This design was run with modified .lib files in place of the original ASAP7 PDK's. Gate delays, capacitances and power were changed (see the excerpt below), so these are not the results of the original ASAP7. The PDK's .lef, .gds and wire RC files are unchanged.

<file path="config.mk">
export PLATFORM = asap7
export DESIGN_NAME = multi_mode_ff_bank
export DESIGN_NICKNAME = d
export VERILOG_FILES = /design/src/rtl/multi_mode_ff_bank.sv
export SDC_FILE = /design/constraint.sdc
export NUM_CORES = 1
export LEC_CHECK = 0
export ABC_AREA = 1
export BC_NLDM_LIB_FILES = /design/modified/asap7sc7p5t_AO_RVT_FF_nldm_211120.lib /design/modified/asap7sc7p5t_INVBUF_RVT_FF_nldm_220122.lib /design/modified/asap7sc7p5t_OA_RVT_FF_nldm_211120.lib /design/modified/asap7sc7p5t_SIMPLE_RVT_FF_nldm_211120.lib /design/modified/asap7sc7p5t_SEQ_RVT_FF_nldm_220123.lib
export BUFFER_PORTS_ARGS = -buffer_cell BUFx2_ASAP7_75t_R
export CELL_PAD_IN_SITES_DETAIL_PLACEMENT = 0
export CELL_PAD_IN_SITES_GLOBAL_PLACEMENT = 1
export CORE_MARGIN = 1
export CORE_UTILIZATION = 30
export CORNER = BC
export CTS_CLUSTER_DIAMETER = 5
export DETAILED_ROUTE_END_ITERATION = 10
export GPL_TIMING_DRIVEN = 0
export PLACE_DENSITY = 0.68
export SYNTH_ARGS = -nofsm -noshare
export SYNTH_HDL_FRONTEND = slang
export SYNTH_SLANG_ARGS = --single-unit
</file>
<file path="constraint.sdc">
# times in ps, capacitances in fF
create_clock -name clk -period 124 [get_ports clk]
set_input_delay 31 -clock clk [delete_from_list [all_inputs] [get_ports clk]]
set_output_delay 31 -clock clk [all_outputs]
set_load 0.5 [all_outputs]
</file>
<file path="src/rtl/multi_mode_ff_bank.sv">
// ---------------------------------------------------------------------------
// multi_mode_ff_bank
//
// A bank of WIDTH independent flip-flops. All bits share one clock, one reset
// and one mode select. Each rising edge with en=1 updates every bit according
// to the selected flip-flop personality:
//   mode 00 SR : (a,b) 00 hold, 10 set, 01 clear, 11 per SR_ILLEGAL policy
//   mode 01 JK : (a,b) 00 hold, 10 set, 01 clear, 11 toggle
//   mode 10 D  : q = a
//   mode 11 T  : a=1 toggles, a=0 holds
// The S=R=1 combination in SR mode is tracked as an "illegal" event. It sets
// a sticky per-bit flag and bumps a saturating counter once per edge.
//
// Parameters
//   WIDTH      number of flip-flop bits
//   RESET_VAL  value of q while/after reset
//   SR_ILLEGAL S=R=1 next state: 0 hold, 1 set, 2 clear, other values hold
//   CNT_W      width of the illegal-event counter
//
// Ports
//   clk       in   rising-edge clock
//   rst_n     in   asynchronous active-low reset
//   mode      in   [1:0] flip-flop personality, sampled every edge
//   en        in   clock enable for q, err_flag and err_cnt
//   a         in   [WIDTH-1:0] S / J / D / T input
//   b         in   [WIDTH-1:0] R / K input (unused in D and T modes)
//   clr_err   in   synchronous clear of err_flag/err_cnt (only when en=1)
//   q         out  [WIDTH-1:0] registered state
//   qbar      out  [WIDTH-1:0] complement of q
//   err_flag  out  [WIDTH-1:0] sticky per-bit SR-illegal indicator
//   err_cnt   out  [CNT_W-1:0] saturating count of edges with an illegal bit
// ---------------------------------------------------------------------------
module multi_mode_ff_bank #(
    parameter int                WIDTH      = 4,
    parameter logic [WIDTH-1:0]  RESET_VAL  = '0,
    parameter int                SR_ILLEGAL = 0,
    parameter int                CNT_W      = 8
) (
    input  logic              clk,
    input  logic              rst_n,
    input  logic [1:0]        mode,
    input  logic              en,
    input  logic [WIDTH-1:0]  a,
    input  logic [WIDTH-1:0]  b,
    input  logic              clr_err,
    output logic [WIDTH-1:0]  q,
    output logic [WIDTH-1:0]  qbar,
    output logic [WIDTH-1:0]  err_flag,
    output logic [CNT_W-1:0]  err_cnt
);

    localparam logic [1:0] MODE_SR = 2'b00;
    localparam logic [1:0] MODE_JK = 2'b01;
    localparam logic [1:0] MODE_D  = 2'b10;
    localparam logic [1:0] MODE_T  = 2'b11;

    localparam logic [CNT_W-1:0] CNT_MAX = '1;
    localparam logic [CNT_W-1:0] CNT_ONE = {{(CNT_W-1){1'b0}}, 1'b1};

    logic [WIDTH-1:0] q_q, q_d;
    logic [WIDTH-1:0] err_flag_q, err_flag_d;
    logic [CNT_W-1:0] err_cnt_q, err_cnt_d;

    logic [WIDTH-1:0] illegal_mask;
    logic [WIDTH-1:0] flag_base;
    logic [CNT_W-1:0] cnt_base;

    // S=R=1 in SR mode only; JK 11 is a legitimate toggle.
    assign illegal_mask = (mode == MODE_SR) ? (a & b) : '0;

    // Per-bit next state, computed as if en=1; en gating happens below.
    always_comb begin
        q_d = q_q;
        for (int i = 0; i < WIDTH; i++) begin
            unique case (mode)
                MODE_SR: begin
                    unique case ({a[i], b[i]})
                        2'b10:   q_d[i] = 1'b1;
                        2'b01:   q_d[i] = 1'b0;
                        2'b11: begin
                            if (SR_ILLEGAL == 1)      q_d[i] = 1'b1;
                            else if (SR_ILLEGAL == 2) q_d[i] = 1'b0;
                            else                      q_d[i] = q_q[i];
                        end
                        default: q_d[i] = q_q[i];
                    endcase
                end
                MODE_JK: begin
                    unique case ({a[i], b[i]})
                        2'b10:   q_d[i] = 1'b1;
                        2'b01:   q_d[i] = 1'b0;
                        2'b11:   q_d[i] = ~q_q[i];
                        default: q_d[i] = q_q[i];
                    endcase
                end
                MODE_D:  q_d[i] = a[i];
                MODE_T:  q_d[i] = q_q[i] ^ a[i];
                default: q_d[i] = q_q[i];
            endcase
        end
    end

    // Clear is applied first, then this edge's events are merged in, so a
    // clear coinciding with an illegal edge leaves exactly that edge's record.
    always_comb begin
        flag_base  = clr_err ? '0 : err_flag_q;
        cnt_base   = clr_err ? '0 : err_cnt_q;
        err_flag_d = flag_base | illegal_mask;
        err_cnt_d  = cnt_base;
        if (|illegal_mask) begin
            if (cnt_base != CNT_MAX) begin
                err_cnt_d = cnt_base + CNT_ONE;
            end
        end
    end

    always_ff @(posedge clk or negedge rst_n) begin
        if (!rst_n) begin
            q_q        <= RESET_VAL;
            err_flag_q <= '0;
            err_cnt_q  <= '0;
        end else if (en) begin
            q_q        <= q_d;
            err_flag_q <= err_flag_d;
            err_cnt_q  <= err_cnt_d;
        end
    end

    assign q        = q_q;
    assign qbar     = ~q_q;
    assign err_flag = err_flag_q;
    assign err_cnt  = err_cnt_q;

endmodule

</file>
<file path="asap7_excerpts/config.mk">
# From asap7/config.mk (excerpt)
# The design's config.mk overrides what is set with ?=.
export DONT_USE_CELLS          = *x1p*_ASAP7* *xp*_ASAP7*
export DONT_USE_CELLS          += SDF* ICG*
export IO_PLACER_H             ?= M4
export IO_PLACER_V             ?= M5
export PLACE_DENSITY ?= 0.60
export MIN_ROUTING_LAYER       ?= M2
export MIN_CLK_ROUTING_LAYER   ?= M4
export MAX_ROUTING_LAYER       ?= M7
</file>
<file path="asap7_excerpts/tech.lef">
# From asap7/lef/asap7_tech_1x_201209.lef (excerpt)
LAYER M2
  TYPE ROUTING ;
  DIRECTION HORIZONTAL ;
  WIDTH 0.018 ;
  PITCH 0.045 0.036 ;
END M2
LAYER M3
  TYPE ROUTING ;
  DIRECTION VERTICAL ;
  PITCH 0.036 ;
  WIDTH 0.018 ;
END M3
LAYER M4
  TYPE ROUTING ;
  DIRECTION HORIZONTAL ;
  PITCH 0.048 ;
  WIDTH 0.024 ;
END M4
LAYER M5
  TYPE ROUTING ;
  DIRECTION VERTICAL ;
  PITCH 0.048 ;
  WIDTH 0.024 ;
END M5
LAYER M6
  TYPE ROUTING ;
  DIRECTION HORIZONTAL ;
  PITCH 0.064 ;
  WIDTH 0.032 ;
END M6
LAYER M7
  TYPE ROUTING ;
  DIRECTION VERTICAL ;
  PITCH 0.064 ;
  WIDTH 0.032 ;
  TYPE ROUTING ;
  DIRECTION VERTICAL ;
END M7
# From asap7/lef/asap7sc7p5t_28_R_1x_220121a.lef (excerpt)
SITE asap7sc7p5t
  CLASS CORE ;
  SIZE 0.054 BY 0.270 ;
END asap7sc7p5t
</file>
<file path="asap7_excerpts/setRC.tcl">
# From asap7/setRC.tcl (excerpt)
# kohm/um and fF/um, for estimates until the routed wires are extracted.
set_layer_rc -layer M2 -resistance 4.62311E-02 -capacitance 1.84542E-01
set_layer_rc -layer M3 -resistance 3.63251E-02 -capacitance 1.53955E-01
set_layer_rc -layer M4 -resistance 2.03083E-02 -capacitance 1.89434E-01
set_layer_rc -layer M5 -resistance 1.93005E-02 -capacitance 1.71593E-01
set_layer_rc -layer M6 -resistance 1.18619E-02 -capacitance 1.76146E-01
set_layer_rc -layer M7 -resistance 1.25311E-02 -capacitance 1.47030E-01
set_wire_rc -signal -resistance 3.23151E-02 -capacitance 1.73323E-01
set_wire_rc -clock -resistance 5.13971E-02 -capacitance 1.44549E-01
</file>
<file path="asap7_excerpts/modified/cells.lib">
/* Modified .lib (not the original ASAP7 values) */
/* An excerpt, not the whole library; the values are the modified ones that the flow read. It holds,
   for a selection of cell families, the type with the most instances after synthesis (run 1). Some
   cells of the worst setup path after layout (run 1) are included. Delay tables are given for some
   arcs of that path, cut to the rows and columns near its slews and loads. The other tables are
   samples, cut to their first index points. Units and nominal conditions, the same in each file,
   are given once. Everything else is left out. */
/* /design/modified/asap7sc7p5t_AO_RVT_FF_nldm_211120.lib (modified) */
library (asap7sc7p5t_AO_RVT_FF_nldm_211120) {
  delay_model : table_lookup;
  capacitive_load_unit (1,ff);
  leakage_power_unit : "1pW";
  time_unit : "1ps";
  voltage_unit : "1V";
  nom_voltage : 0.77;
  lu_table_template (delay_template_7x7_x1) {
    variable_1 : input_net_transition;
    variable_2 : total_output_net_capacitance;
  }
  cell (AO32x1_ASAP7_75t_R) {
    area : 0.11664;
    leakage_power () {
      value : 44.5771;
    }
    pin (Y) {
      direction : output;
      function : "(A1 * A2 * A3) + (B1 * B2)";
      timing () {
        related_pin : "A1";
        timing_sense : positive_unate;
        timing_type : combinational;
        cell_rise (delay_template_7x7_x1) {
          index_1 ("5, 10");
          index_2 ("0.72, 1.44");
          values ( \
            "13.1652, 15.2662", \
            "14.2282, 16.3246" \
          );
        }
      }
    }
    pin (A1) {
      direction : input;
      capacitance : 0.550374;
      rise_capacitance : 0.545523;
      fall_capacitance : 0.550374;
    }
    pin (A2) {
      direction : input;
      capacitance : 0.46504;
      rise_capacitance : 0.46504;
      fall_capacitance : 0.461724;
    }
    pin (A3) {
      direction : input;
      capacitance : 0.512274;
      rise_capacitance : 0.512274;
      fall_capacitance : 0.508694;
    }
    pin (B1) {
      direction : input;
      capacitance : 0.48105;
      rise_capacitance : 0.480307;
      fall_capacitance : 0.48105;
    }
    pin (B2) {
      direction : input;
      capacitance : 0.438658;
      rise_capacitance : 0.438658;
      fall_capacitance : 0.433575;
    }
  }
}
/* /design/modified/asap7sc7p5t_INVBUF_RVT_FF_nldm_220122.lib (modified) */
library (asap7sc7p5t_INVBUF_RVT_FF_nldm_211120) {
  lu_table_template (delay_template_7x7_x1) {
    variable_1 : input_net_transition;
    variable_2 : total_output_net_capacitance;
  }
  power_lut_template (power_template_7x7_x1) {
    variable_1 : input_transition_time;
    variable_2 : total_output_net_capacitance;
  }
  cell (BUFx5_ASAP7_75t_R) {
    area : 0.11664;
    leakage_power () {
      value : 144.817;
    }
    pin (Y) {
      direction : output;
      function : "A";
      timing () {
        related_pin : "A";
        timing_sense : positive_unate;
        timing_type : combinational;
        cell_rise (delay_template_7x7_x1) {
          index_1 ("5, 10");
          index_2 ("2.88, 5.76, 11.52");
          values ( \
            "9.83155, 11.2166, 13.5604", \
            "10.785, 12.1636, 14.5083" \
          );
        }
      }
    }
    pin (A) {
      direction : input;
      capacitance : 0.76296;
      rise_capacitance : 0.762681;
      fall_capacitance : 0.76296;
    }
  }
  cell (INVx1_ASAP7_75t_R) {
    area : 0.04374;
    leakage_power () {
      value : 15.9819;
    }
    pin (Y) {
      direction : output;
      function : "!A";
      timing () {
        related_pin : "A";
        timing_sense : negative_unate;
        timing_type : combinational;
        cell_rise (delay_template_7x7_x1) {
          index_1 ("5, 10, 20");
          index_2 ("0.72, 1.44");
          values ( \
            "3.60364, 4.97388", \
            "4.62915, 6.14069", \
            "6.08044, 8.08822" \
          );
        }
      }
      internal_power () {
        related_pin : "A";
        rise_power (power_template_7x7_x1) {
          index_1 ("5, 10");
          index_2 ("0.72, 1.44, 2.88");
          values ( \
            "0.0952295, 0.0980776, 0.100415", \
            "0.0916897, 0.0934038, 0.0951386" \
          );
        }
      }
    }
    pin (A) {
      direction : input;
      capacitance : 0.840971;
      rise_capacitance : 0.840924;
      fall_capacitance : 0.840971;
    }
  }
}
/* /design/modified/asap7sc7p5t_OA_RVT_FF_nldm_211120.lib (modified) */
library (asap7sc7p5t_OA_RVT_FF_nldm_211120) {
  lu_table_template (delay_template_7x7_x1) {
    variable_1 : input_net_transition;
    variable_2 : total_output_net_capacitance;
  }
  cell (OAI21x1_ASAP7_75t_R) {
    area : 0.11664;
    leakage_power () {
      value : 48.5345;
    }
    pin (Y) {
      direction : output;
      function : "(!A1 * !A2) + (!B)";
      timing () {
        related_pin : "A1";
        timing_sense : negative_unate;
        timing_type : combinational;
        cell_rise (delay_template_7x7_x1) {
          index_1 ("5, 10");
          index_2 ("0.72, 1.44");
          values ( \
            "6.55673, 8.20443", \
            "7.85139, 9.47324" \
          );
        }
      }
    }
    pin (A1) {
      direction : input;
      capacitance : 1.44988;
      rise_capacitance : 1.44988;
      fall_capacitance : 1.43316;
    }
    pin (A2) {
      direction : input;
      capacitance : 1.26234;
      rise_capacitance : 1.2608;
      fall_capacitance : 1.26234;
    }
    pin (B) {
      direction : input;
      capacitance : 1.6133;
      rise_capacitance : 1.61258;
      fall_capacitance : 1.6133;
    }
  }
}
/* /design/modified/asap7sc7p5t_SIMPLE_RVT_FF_nldm_211120.lib (modified) */
library (asap7sc7p5t_SIMPLE_RVT_FF_nldm_250407) {
  lu_table_template (delay_template_7x7) {
    variable_1 : input_net_transition;
    variable_2 : total_output_net_capacitance;
  }
  power_lut_template (power_template_7x7) {
    variable_1 : input_transition_time;
    variable_2 : total_output_net_capacitance;
  }
  cell (AND2x2_ASAP7_75t_R) {
    area : 0.08748;
    cell_leakage_power : 58.4893;
    leakage_power () {
      value : 58.4893;
    }
    pin (Y) {
      direction : output;
      function : "(A * B)";
      timing () {
        related_pin : "B";
        timing_sense : positive_unate;
        timing_type : combinational;
        cell_fall (delay_template_7x7) {
          index_1 ("10, 20");
          index_2 ("1.44, 2.88");
          values ( \
            "8.87575, 10.1545", \
            "10.6987, 11.9687" \
          );
        }
      }
      internal_power () {
        related_pin : "B";
        rise_power (power_template_7x7) {
          index_1 ("5, 10, 20");
          index_2 ("1.44, 2.88, 5.76");
          values ( \
            "0.5486, 0.56692, 0.584553", \
            "0.540305, 0.556318, 0.575735", \
            "0.529865, 0.53977, 0.560568" \
          );
        }
      }
    }
    pin (A) {
      direction : input;
      capacitance : 0.684288;
      rise_capacitance : 0.684288;
      fall_capacitance : 0.670626;
    }
    pin (B) {
      direction : input;
      capacitance : 0.698183;
      rise_capacitance : 0.697128;
      fall_capacitance : 0.698183;
    }
  }
  cell (NAND2x1_ASAP7_75t_R) {
    area : 0.08748;
    cell_leakage_power : 40.1625;
    leakage_power () {
      value : 40.1625;
    }
    pin (Y) {
      direction : output;
      function : "(!A) + (!B)";
      timing () {
        related_pin : "A";
        timing_sense : negative_unate;
        timing_type : combinational;
        cell_rise (delay_template_7x7) {
          index_1 ("5, 10, 20");
          index_2 ("0.72, 1.44");
          values ( \
            "6.51415, 8.19605", \
            "7.89094, 9.58289", \
            "10.3272, 12.3404" \
          );
        }
      }
    }
    pin (A) {
      direction : input;
      capacitance : 1.15451;
      rise_capacitance : 1.15451;
      fall_capacitance : 1.11848;
    }
    pin (B) {
      direction : input;
      capacitance : 1.15619;
      rise_capacitance : 1.15447;
      fall_capacitance : 1.15619;
    }
  }
  cell (NOR2x1_ASAP7_75t_R) {
    area : 0.08748;
    cell_leakage_power : 26.6063;
    leakage_power () {
      value : 26.6063;
    }
    pin (Y) {
      direction : output;
      function : "(!A * !B)";
      timing () {
        related_pin : "A";
        timing_sense : negative_unate;
        timing_type : combinational;
        cell_rise (delay_template_7x7) {
          index_1 ("5, 10");
          index_2 ("0.72, 1.44, 2.88");
          values ( \
            "6.17799, 7.89804, 11.2622", \
            "7.28769, 9.06264, 12.4437" \
          );
        }
      }
    }
    pin (A) {
      direction : input;
      capacitance : 0.980496;
      rise_capacitance : 0.947475;
      fall_capacitance : 0.980496;
    }
    pin (B) {
      direction : input;
      capacitance : 0.993771;
      rise_capacitance : 0.993771;
      fall_capacitance : 0.992007;
    }
  }
  cell (OR3x1_ASAP7_75t_R) {
    area : 0.08748;
    pin (Y) {
      direction : output;
      function : "(A) + (B) + (C)";
      timing () {
        related_pin : "A";
        timing_sense : positive_unate;
        timing_type : combinational;
        cell_fall (delay_template_7x7) {
          index_1 ("5, 10");
          index_2 ("1.44, 2.88, 5.76");
          values ( \
            "12.3381, 14.89, 19.3216", \
            "13.0712, 15.627, 20.0612" \
          );
        }
      }
    }
    pin (A) {
      direction : input;
      capacitance : 0.601399;
      rise_capacitance : 0.601399;
      fall_capacitance : 0.60027;
    }
    pin (B) {
      direction : input;
      capacitance : 0.564132;
      rise_capacitance : 0.553343;
      fall_capacitance : 0.564132;
    }
    pin (C) {
      direction : input;
      capacitance : 0.594567;
      rise_capacitance : 0.58251;
      fall_capacitance : 0.594567;
    }
  }
  cell (OR4x1_ASAP7_75t_R) {
    area : 0.10206;
    cell_leakage_power : 53.2663;
    leakage_power () {
      value : 53.2663;
    }
    pin (Y) {
      direction : output;
      function : "(A) + (B) + (C) + (D)";
      timing () {
        related_pin : "A";
        timing_sense : positive_unate;
        timing_type : combinational;
        cell_fall (delay_template_7x7) {
          index_1 ("20, 40");
          index_2 ("1.44, 2.88, 5.76");
          values ( \
            "16.9912, 19.8075, 24.5629", \
            "19.9782, 22.8452, 27.6543" \
          );
        }
      }
    }
    pin (A) {
      direction : input;
      capacitance : 0.604376;
      rise_capacitance : 0.604376;
      fall_capacitance : 0.60295;
    }
    pin (B) {
      direction : input;
      capacitance : 0.564553;
      rise_capacitance : 0.553972;
      fall_capacitance : 0.564553;
    }
    pin (C) {
      direction : input;
      capacitance : 0.563347;
      rise_capacitance : 0.551693;
      fall_capacitance : 0.563347;
    }
    pin (D) {
      direction : input;
      capacitance : 0.580008;
      rise_capacitance : 0.567336;
      fall_capacitance : 0.580008;
    }
  }
  cell (TIEHIx1_ASAP7_75t_R) {
    area : 0.04374;
    cell_leakage_power : 0.67458;
    leakage_power () {
      value : 0.67458;
    }
    pin (H) {
      direction : output;
      function : "1";
    }
  }
  cell (XOR2x1_ASAP7_75t_R) {
    area : 0.17496;
    cell_leakage_power : 78.483;
    leakage_power () {
      value : 78.483;
    }
    pin (Y) {
      direction : output;
      function : "(A * !B) + (!A * B)";
    }
    pin (A) {
      direction : input;
      capacitance : 1.8705;
      rise_capacitance : 1.8705;
      fall_capacitance : 1.85647;
    }
    pin (B) {
      direction : input;
      capacitance : 1.86661;
      rise_capacitance : 1.86661;
      fall_capacitance : 1.79907;
    }
  }
  cell (XOR2x2_ASAP7_75t_R) {
    area : 0.16038;
    pin (Y) {
      direction : output;
      function : "(A * !B) + (!A * B)";
      timing () {
        related_pin : "A";
        timing_sense : non_unate;
        timing_type : combinational;
        cell_rise (delay_template_7x7) {
          index_1 ("5, 10");
          index_2 ("1.44, 2.88, 5.76");
          values ( \
            "19.2461, 21.4001, 25.0668", \
            "20.4687, 22.6261, 26.2921" \
          );
        }
      }
    }
    pin (A) {
      direction : input;
      capacitance : 1.09541;
      rise_capacitance : 1.01059;
      fall_capacitance : 1.09541;
    }
    pin (B) {
      direction : input;
      capacitance : 1.18991;
      rise_capacitance : 1.18991;
      fall_capacitance : 1.18272;
    }
  }
}
/* /design/modified/asap7sc7p5t_SEQ_RVT_FF_nldm_220123.lib (modified) */
library (asap7sc7p5t_SEQ_RVT_FF_nldm_220123) {
  lu_table_template (delay_template_7x7) {
    variable_1 : input_net_transition;
    variable_2 : total_output_net_capacitance;
  }
  power_lut_template (passive_power_template_7x1) {
    variable_1 : input_transition_time;
  }
  cell (DFFASRHQNx1_ASAP7_75t_R) {
    area : 0.37908;
    leakage_power () {
      value : 74.3617;
    }
    pin (QN) {
      direction : output;
      function : "IQN";
      timing () {
        related_pin : "CLK";
        timing_sense : non_unate;
        timing_type : rising_edge;
        cell_fall (delay_template_7x7) {
          index_1 ("10, 20");
          index_2 ("1.44, 2.88, 5.76, 11.52");
          values ( \
            "34.4219, 39.6015, 47.4984, 60.2373", \
            "36.7146, 41.9013, 49.7986, 62.5352" \
          );
        }
      }
    }
    pin (CLK) {
      direction : input;
      capacitance : 0.442774;
      rise_capacitance : 0.442774;
      fall_capacitance : 0.442603;
      internal_power () {
        when : "(!D * !RESETN * !SETN * !QN)";
        rise_power (passive_power_template_7x1) {
          index_1 ("5, 10");
          values ( \
            "0.264255, 0.260431" \
          );
        }
      }
    }
    pin (D) {
      direction : input;
      capacitance : 0.548618;
      rise_capacitance : 0.548618;
      fall_capacitance : 0.54605;
    }
    pin (RESETN) {
      direction : input;
      capacitance : 0.70656;
      rise_capacitance : 0.70656;
      fall_capacitance : 0.704267;
    }
    pin (SETN) {
      direction : input;
      capacitance : 1.02472;
      rise_capacitance : 1.02266;
      fall_capacitance : 1.02472;
    }
    ff (IQN,IQNN) {
      clear : "!SETN";
      clocked_on : "CLK";
      next_state : "!D";
      preset : "!RESETN";
    }
  }
}
</file>
Results with the modified .lib:
Cells and area after synthesis (run 1), for the excerpt's cell types
Cells by type: INVx1 (count 27, total area 1.181 um2); DFFASRHQNx1 (count 16, total area 6.065 um2); AND2x2 (count 15, total area 1.312 um2); OAI21x1 (count 8, total area 0.933 um2); NOR2x1 (count 8, total area 0.700 um2); OR4x1 (count 7, total area 0.714 um2); AO32x1 (count 4, total area 0.467 um2); NAND2x1 (count 4, total area 0.350 um2); OR3x1 (count 4, total area 0.350 um2); XOR2x1 (count 2, total area 0.350 um2); XOR2x2 (count 1, total area 0.160 um2); BUFx5 (count 1, total area 0.117 um2); TIEHIx1 (count 1, total area 0.044 um2); other types (8) (count 20, total area 2.216 um2); total (count 118, total area 14.959 um2).

Slew, load and delay along the final worst setup path (run 1)
Extracted parasitics: loads include the wires, and delays are computed at the effective capacitance, not at the whole load.

Path type: register to register. Clock arrival at the launching flip-flop: 19.7 ps.

Arcs: DFFASRHQNx1 (arc CLK -> QN, transitions rise -> fall, input wire delay 0.0 ps, input transition 12.1 ps, fanout 5, load capacitance 4.85 fF, cell delay 45.3 ps, output arrival 65.0 ps); OR4x1 (arc A -> Y, transitions fall -> fall, input wire delay 0.4 ps, input transition 31.6 ps, fanout 2, load capacitance 1.47 fF, cell delay 18.7 ps, output arrival 84.2 ps); OR3x1 (arc A -> Y, transitions fall -> fall, input wire delay 0.1 ps, input transition 8.6 ps, fanout 4, load capacitance 3.67 fF, cell delay 16.4 ps, output arrival 100.7 ps); AND2x2 (arc B -> Y, transitions fall -> fall, input wire delay 0.4 ps, input transition 14.5 ps, fanout 2, load capacitance 2.44 fF, cell delay 10.5 ps, output arrival 111.6 ps); XOR2x2 (arc A -> Y, transitions fall -> rise, input wire delay 0.2 ps, input transition 5.8 ps, fanout 1, load capacitance 0.67 fF, cell delay 18.3 ps, output arrival 130.1 ps).

Arrival: 130.2 ps. Data required time: 133.9 ps. Setup slack: 3.7 ps.

Results with the modified .lib:
==> summary.md, run 1 <==
| Metric | Value |
|---|---|
| Num CTS Buffers | 3 |
| Reg2Reg Depth | 4 |
| Area share of the largest cell type after synthesis | 40.55% |
| Dpl hpwl | about 260 um |
| DRT M2 WL | roughly 120 um |
| CP startpoint | err_cnt[0]$_DFFE_PN0P_ |
| Row Count | 25 |
| FF+latch count, synth | 16 |
| Post-route cell area | slightly below 20 um2 |
| Worst path arrival time | 130 ps |
| Crit-path slowest cell | DFFASRHQNx1 |
| Starting density of the core | roughly a third |
| DRT iter0 DRCs | 19 |
| Via/cell ratio | roughly 5.4 |
| Delay-heaviest family, CP | simple AND/OR/NAND/NOR gates |
| CP Class | flip-flop to flip-flop |
| PostCTS Resize Cnt | 0 |
| Async S/R FF share, synth | 100.0% |
| Lkg Pwr | 5.434 nW |
| Fin. max-slew vios | 0 |
| Gate Count Post-Synth | 118 |
| FMAX | ~8300 MHz |
| Clock transition at path regs | 12 ps |
| Largest net degree at the start of global routing | 17 |
| Adder-cell share of the synthesized area | 0% |
| Port Buf Inserts | 33 |
| Cells after DPL | 216 |
| Max Cap Violations | 0 |
| Clk Tree Root Cell | BUFx2 |
| Fin nets | around 190 |
| Die width | between 9 and 10 um |
| Period utilization | between 90% and 100% |
| Worst rel slew slack | 89.71% |
| Total number of vias | about 1.2k |
| First-pass GRT wire length | a little over 500 um |
| Area post-placement | about 19 um2 |
| Fraction of layout cells with a size suffix above 1 | approximately 37% |
| Die H | 9.061 um |
| WL final | 310 um |
| Final Wtd Congestion | 0.4804 |
| Area growth syn-to-layout | 31.68% |
| Crit path max fanout | 5 |
| CTS tree | done |
| Final Hold Fails | 0 |
| Sink Count | 16 |
| Xor/xnor cell area share of the yosys netlist | roughly 3.4% |
| CTS H-tree depth | 1 |
| Period minus WS final | around 120 ps |
| Worst slew pin tran | roughly 33 ps |
| DR WL/cell | between 1 and 1.5 um |
| Worst EP required | ~130 ps |
| Post-Syn Area | roughly 15 um2 |
| Area contributors post-synth | DFFASRHQNx1 (41%), AND2x2 (8.8%), INVx1 (7.9%) |
| Vias in the first global route | 1,158 |
| Power per cell area | about 17,000 nW/um2 |
| Crit-path cells | OR4x1 -> OR3x1 -> AND2x2 -> XOR2x2 |
| Max clock buf depth | 2 |
| Synth Flop Type | DFFASRHQNx1 |
| Reg-to-Reg Start | err_cnt[0]$_DFFE_PN0P_ |
| Seq/Total Area, Yosys | approximately two fifths |
| Hold WC Path Type | input port to asynchronous set/reset pin |
| Core Box Area | between 40 and 50 um2 |
| M4 WL | ~20 um |
| DRT antenna net count | 0 |
| Post-CTS Hold Buffers | 0 |
| Total GRT Usage | under 10% |
| Post-CTS Setup Bufs | 0 |
| Critical Path Max Stage Delay | 45 ps |
| Outcome | finished clean |
| Cell taking the most area after synthesis | DFFASRHQNx1 |
| Tot Pwr | between 0.3 and 0.4 mW |
| Yosys warnings | 1 |
| Synth unique cells | 21 |
| Total gr overflow | 0 |
| Kind of end point of the critical path | flip-flop |
| Worst IR Drop VDD | around 0.0036 V |
| Simple logic cell fraction of the synthesized area | around 27% |
| Worst-Skew Late Latency | a little under 20 ps |
| Ant diodes | 0 |
| WP buf/inv | 0 |
| Fin Clk Skew | about 0.3 ps |
| Reg2reg setup slack | between 3 and 4 ps |
| DR pass1 iterations | 2 |
| Reg-to-Reg End | err_cnt[2]$_DFFE_PN0P_ |
| Avg Cell Area, Syn | 0.1268 um2 |
| Routed length on M3 | 137 um |
| # IOs | 34 |
| Residual DRC count | 0 |
| Unrepaired setup endpoints after global routing | false |
| CP Launch Type | flip-flop |
| Layout Cells excl Fill | between 200 and 250 |
| Combinational family with the most area after synthesis | simple AND/OR/NAND/NOR gates |
| Compound-Gate Fraction of Synth Area | roughly a fifth |
| Die area | 82.10 um2 |
| Util after Layout | just over 40% |
| Final setup fails | 0 |
cells in the final DEF (no fill, tap or decap), drive strengths merged:
master / Yosys / layout
BUF: 1 / 37
INV: 27 / 27
DFFASRHQN: 16 / 16
TIEHI: 1 / 16
AND2: 15 / 15
NOR2: 9 / 9
OAI21: 8 / 8
OR4: 7 / 7
NAND2: 4 / 4
OA21: 4 / 4
OA211: 4 / 4
AO32: 4 / 4
OR3: 4 / 4
AND3: 4 / 4
AOI21: 3 / 3
XOR2: 3 / 3
OAI22: 2 / 2
AO21: 1 / 1
AND4: 1 / 1
worst max path at each step:
| stage | endpoint | slack, ps | depth (start not counted) |
|---|---|---|---|
| 2_1_floorplan | err_cnt[2]$_DFFE_PN0P_ | 10 | 4 |
| 3_3_place_gp | err_cnt[5]$_DFFE_PN0P_ | -6 | 6 |
| 3_5_place_dp | err_cnt[5]$_DFFE_PN0P_ | -6 | 6 |
| 4_1_cts | err_cnt[2]$_DFFE_PN0P_ | 4 | 4 |
| 5_1_grt | err_cnt[2]$_DFFE_PN0P_ | 0.9 | 4 |
| 6_report | err_cnt[2]$_DFFE_PN0P_ | 4 | 4 |
stage by stage:
stage	hold WS, ps	setup TNS (ps)	setup WS, ps
floorplan	17.14	0	10.41
global placement	33.84	-28.29	-5.529
detailed placement	34.36	-31.30	-5.934
CTS	9.991	0	4.334
global route	10.63	0	0.8601
finish	10.01	0	3.707
metal layers:
layer,GRT usage [%],up-vias,part of all wire (%)
M7,0,-,0
M4,1.344,30,6.5
M2,10.82,632,38
M6,0,0,0
M1,-,472,-
M3,8.819,56,44
M5,3.734,0,10
cells in the mapped netlist, drive strengths merged, types with 2 or more instances:
| library cell | number |
|---|---|
| AND2 | 15 |
| AND3 | 4 |
| AO32 | 4 |
| AOI21 | 3 |
| DFFASRHQN | 16 |
| INV | 27 |
| NAND2 | 4 |
| NOR2 | 9 |
| OA21 | 4 |
| OA211 | 4 |
| OAI21 | 8 |
| OAI22 | 2 |
| OR3 | 4 |
| OR4 | 7 |
| XOR2 | 3 |
flip-flops by register name (all words and copies together) (netlist names):
name and flops:
err_cnt 8, q 4, err_flag 4
power by group:
part / internal (mW) / switching (mW)
combinational: 0.0525 / 0.0630
sequential: 0.120 / 0.0172
clock: 0.0269 / 0.0545
final cells by class:
class	count	area [um2]
repair buffers	33	2.406
flip-flops and latches	16	6.065
well taps	50	1.458
multi-input cells	73	7.552
inverters	27	1.181
fillers	277	27.69
clock buffers	3	0.2187
plain buffers	1	0.1166
tie cells	16	0.6998
logic make-up (layout without fill, tap and decap cells):
family | count (synthesis) | count (layout)
and+or+nand+nor | 44 | 44
buffers and inverters | 28 | 64
DFF | 16 | 16
AOI/OAI and AO/OA | 26 | 26
xor gates and xnor gates | 3 | 3
other | 1 | 16
Note: power is estimated with default switching activity, not from simulation.
==> run 2, diff against run 1 <==
--- a/config.mk
+++ b/config.mk
@@ -9,14 +9,14 @@
 export BC_NLDM_LIB_FILES = /design/modified/asap7sc7p5t_AO_RVT_FF_nldm_211120.lib /design/modified/asap7sc7p5t_INVBUF_RVT_FF_nldm_220122.lib /design/modified/asap7sc7p5t_OA_RVT_FF_nldm_211120.lib /design/modified/asap7sc7p5t_SIMPLE_RVT_FF_nldm_211120.lib /design/modified/asap7sc7p5t_SEQ_RVT_FF_nldm_220123.lib
 export BUFFER_PORTS_ARGS = -buffer_cell BUFx2_ASAP7_75t_R
 export CELL_PAD_IN_SITES_DETAIL_PLACEMENT = 0
-export CELL_PAD_IN_SITES_GLOBAL_PLACEMENT = 1
+export CELL_PAD_IN_SITES_GLOBAL_PLACEMENT = 2
 export CORE_MARGIN = 1
 export CORE_UTILIZATION = 30
 export CORNER = BC
 export CTS_CLUSTER_DIAMETER = 5
 export DETAILED_ROUTE_END_ITERATION = 10
 export GPL_TIMING_DRIVEN = 0
-export PLACE_DENSITY = 0.68
+export PLACE_DENSITY = 0.8
 export SYNTH_ARGS = -nofsm -noshare
 export SYNTH_HDL_FRONTEND = slang
 export SYNTH_SLANG_ARGS = --single-unit
Results with the modified .lib:
==> run 2 against run 1 <==
  * Via count is 1.1% higher
  * Sequential cell count unchanged
  * Clock skew shrank 0.083 ps
  * Cell area rose by 0.22%
  * Critical path type unchanged
==> summary.md, run 2 (synthesis gave the netlist of run 1 again) <==
| Metric | Value |
|---|---|
| Outcome | finished clean |
| DRT iter0 DRCs | 34 (+15) |
| Vias in the first global route | 1,181 (+2.0%) |
| Die H | 9.061 um (unchanged) |
| Worst IR Drop VDD | 0.003295 V (-9.4%) |
| Period minus WS final | 119.8 ps (-0.4899 ps) |
| CP Class | flip-flop to flip-flop |
| Via/cell ratio | 5.468 (+0.63%) |
| Post-CTS Hold Buffers | 0 (unchanged) |
| Commonest non-fill, non-tap cells in the layout | BUFx2 (36), INVx1 (28), DFFASRHQNx1 (16), TIEHIx1 (16), AND2x2 (15) |
| WL final | 310 um (unchanged) |
| Lkg Pwr | 5.442 nW (+0.15%) |
| Final setup fails | 0 (unchanged) |
| Setup TNS | 0 ps (unchanged) |
| Fin Clk Skew | 0.2241 ps (-0.08311 ps) |
| Core Box Area | 47.39 um2 (unchanged) |
| Dpl hpwl | 248.6 um (-2.5%) |
| Worst-Skew Late Latency | 20 ps (about the same) |
| Largest net degree at the start of global routing | 17 (unchanged) |
| Layout Cells excl Fill | 220 (+0.46%) |
| Row Count | 25 (unchanged) |
| Num CTS Buffers | 3 (unchanged) |
| Reg2reg setup slack | 4 ps (about the same) |
| Critical Path Max Stage Delay | 45 ps (about the same) |
| Max clock buf depth | 2 (unchanged) |
| Total number of vias | 1,203 (+1.1%) |
| Commonest non-fill, non-tap cell in the layout | BUFx2 |
| WHS | 7.965 ps (-2.049 ps) |
| Fin. max-slew vios | 0 (unchanged) |
| FMAX | 8347 MHz (+0.41%) |
| Crit-path cells | OR4x1 -> OR3x1 -> AND2x2 -> XOR2x2 |
| Clk Tree Root Cell | BUFx2 |
| Unrepaired setup endpoints after global routing | false |
| DR WL/cell | 1.409 um (-0.45%) |
| Residual DRC count | 0 (unchanged) |
| Reg2Reg Depth | 4 (unchanged) |
| Worst slew pin tran | 32.81 ps (-0.1151 ps) |
| Clock transition at path regs | 14 ps (about the same) |
| First-pass GRT wire length | 498 um (-1.4%) |
| Area growth syn-to-layout | 31.97% |
| Power per cell area | 17,300 nW/um2 (+1.9%) |
| Crit-path slowest cell | DFFASRHQNx1 |
| Max Cap Violations | 0 (unchanged) |
| PostCTS Resize Cnt | 0 (unchanged) |
| Worst rel slew slack | 89.75% (about the same) |
| M4 WL | 20 um (unchanged) |
| Die area | 82.10 um2 (unchanged) |
| Max FFs per register | 8 (unchanged) |
| DRT antenna net count | 0 (unchanged) |
| Hold WC Path Type | input port to asynchronous set/reset pin |
| DRT M2 WL | 126 um (+5.9%) |
| Ant diodes | 0 (unchanged) |
| Total GRT Usage | 4.946% (-0.047 points) |
| Crit path to | err_cnt[2]$_DFFE_PN0P_ |
| Kind of end point of the critical path | flip-flop |
| Sink Count | 16 (unchanged) |
| Reg-to-Reg End | err_cnt[2]$_DFFE_PN0P_ |
| CTS H-tree depth | 1 (unchanged) |
| CTS tree | done |
| Die width | 9.061 um (unchanged) |
| Final Wtd Congestion | 0.4771 (-0.69%) |
| Cells after DPL | 216 (unchanged) |
| Fraction of layout cells with a size suffix above 1 | 37.06% (-0.22 points) |
| Routed length on M3 | 137 um (unchanged) |
| Post-CTS Setup Bufs | 0 (unchanged) |
| DR pass1 iterations | 2 (unchanged) |
| # IOs | 34 (unchanged) |
| Tot Pwr | 0.3414 mW (+2.2%) |
| CP Launch Type | flip-flop |
| Worst path arrival time | 131 ps (about the same) |
| Total gr overflow | 0 (unchanged) |
| Final Hold Fails | 0 (unchanged) |
| Reg-to-Reg Start | err_cnt[0]$_DFFE_PN0P_ |
| Port Buf Inserts | 33 (unchanged) |
| Period utilization | 96.62% (-0.40 points) |
| Top Metal Used | M5 |
| Fin nets | 185 (unchanged) |
| Worst EP required | 135 ps (about the same) |
| Starting density of the core | 31.57% (unchanged) |
| Crit path max fanout | 5 (unchanged) |
| CP startpoint | err_cnt[0]$_DFFE_PN0P_ |
| Util after Layout | 41.66% (+0.092 points) |
## run 2: changes by cell type in the layout (fill, tap and decap cells not counted), sizes merged
cell / before / now
INV: 27 / 28
## run 2: per-stage QoR
stage | cell area, um2 | setup slack [ps]
2_1_floorplan | 15.62 | 10.41
3_3_place_gp | 19.48 | -6.778
3_5_place_dp | 19.48 | -7.195
4_1_cts | 19.74 | 4.332
5_1_grt | 19.74 | 2.082
6_report | 19.74 | 4.197
## run 2: critical path: cells and delay by family, from the launching register on
kind	cells	cell delay (ps)
and+or+nand+nor	3	46
DFF	1	45
xor gates and xnor gates	1	18
## run 2: cell type report
type / instances / area (um2)
Timing Repair Buffer: 33 / 2.406
Sequential cell: 16 / 6.065
Multi-Input combinational cell: 73 / 7.552
Inverter: 27 / 1.181
Tie cell: 16 / 0.6998
Clock buffer: 3 / 0.2187
Buffer: 1 / 0.1166
Tap cell: 50 / 1.458
Clock inverter: 1 / 0.04374
Fill cell: 277 / 27.64
## run 2: report_power, final
part,switching (mW),internal (mW),total (mW)
Combinational,0.0624,0.0525,0.115
Sequential,0.0168,0.120,0.137
Clock,0.0618,0.0281,0.0898
Total,0.141,0.200,0.341
## run 2: routing by layer
metal,track usage [%],vias up
M7,0,-
M6,0,0
M5,3.301,0
M4,1.655,28
M3,8.659,62
M2,10.85,640
M1,-,473
## run 2: worst min path at each step
stage | start | to | depth (start not counted)
2_1_floorplan | rst_n | err_cnt[0]$_DFFE_PN0P_ | 0
3_3_place_gp | q[2]$_DFFE_PN0P_ | q[2]$_DFFE_PN0P_ | 1
3_5_place_dp | q[2]$_DFFE_PN0P_ | q[2]$_DFFE_PN0P_ | 1
4_1_cts | rst_n | q[2]$_DFFE_PN0P_ | 1
5_1_grt | rst_n | q[2]$_DFFE_PN0P_ | 1
6_report | rst_n | q[2]$_DFFE_PN0P_ | 1
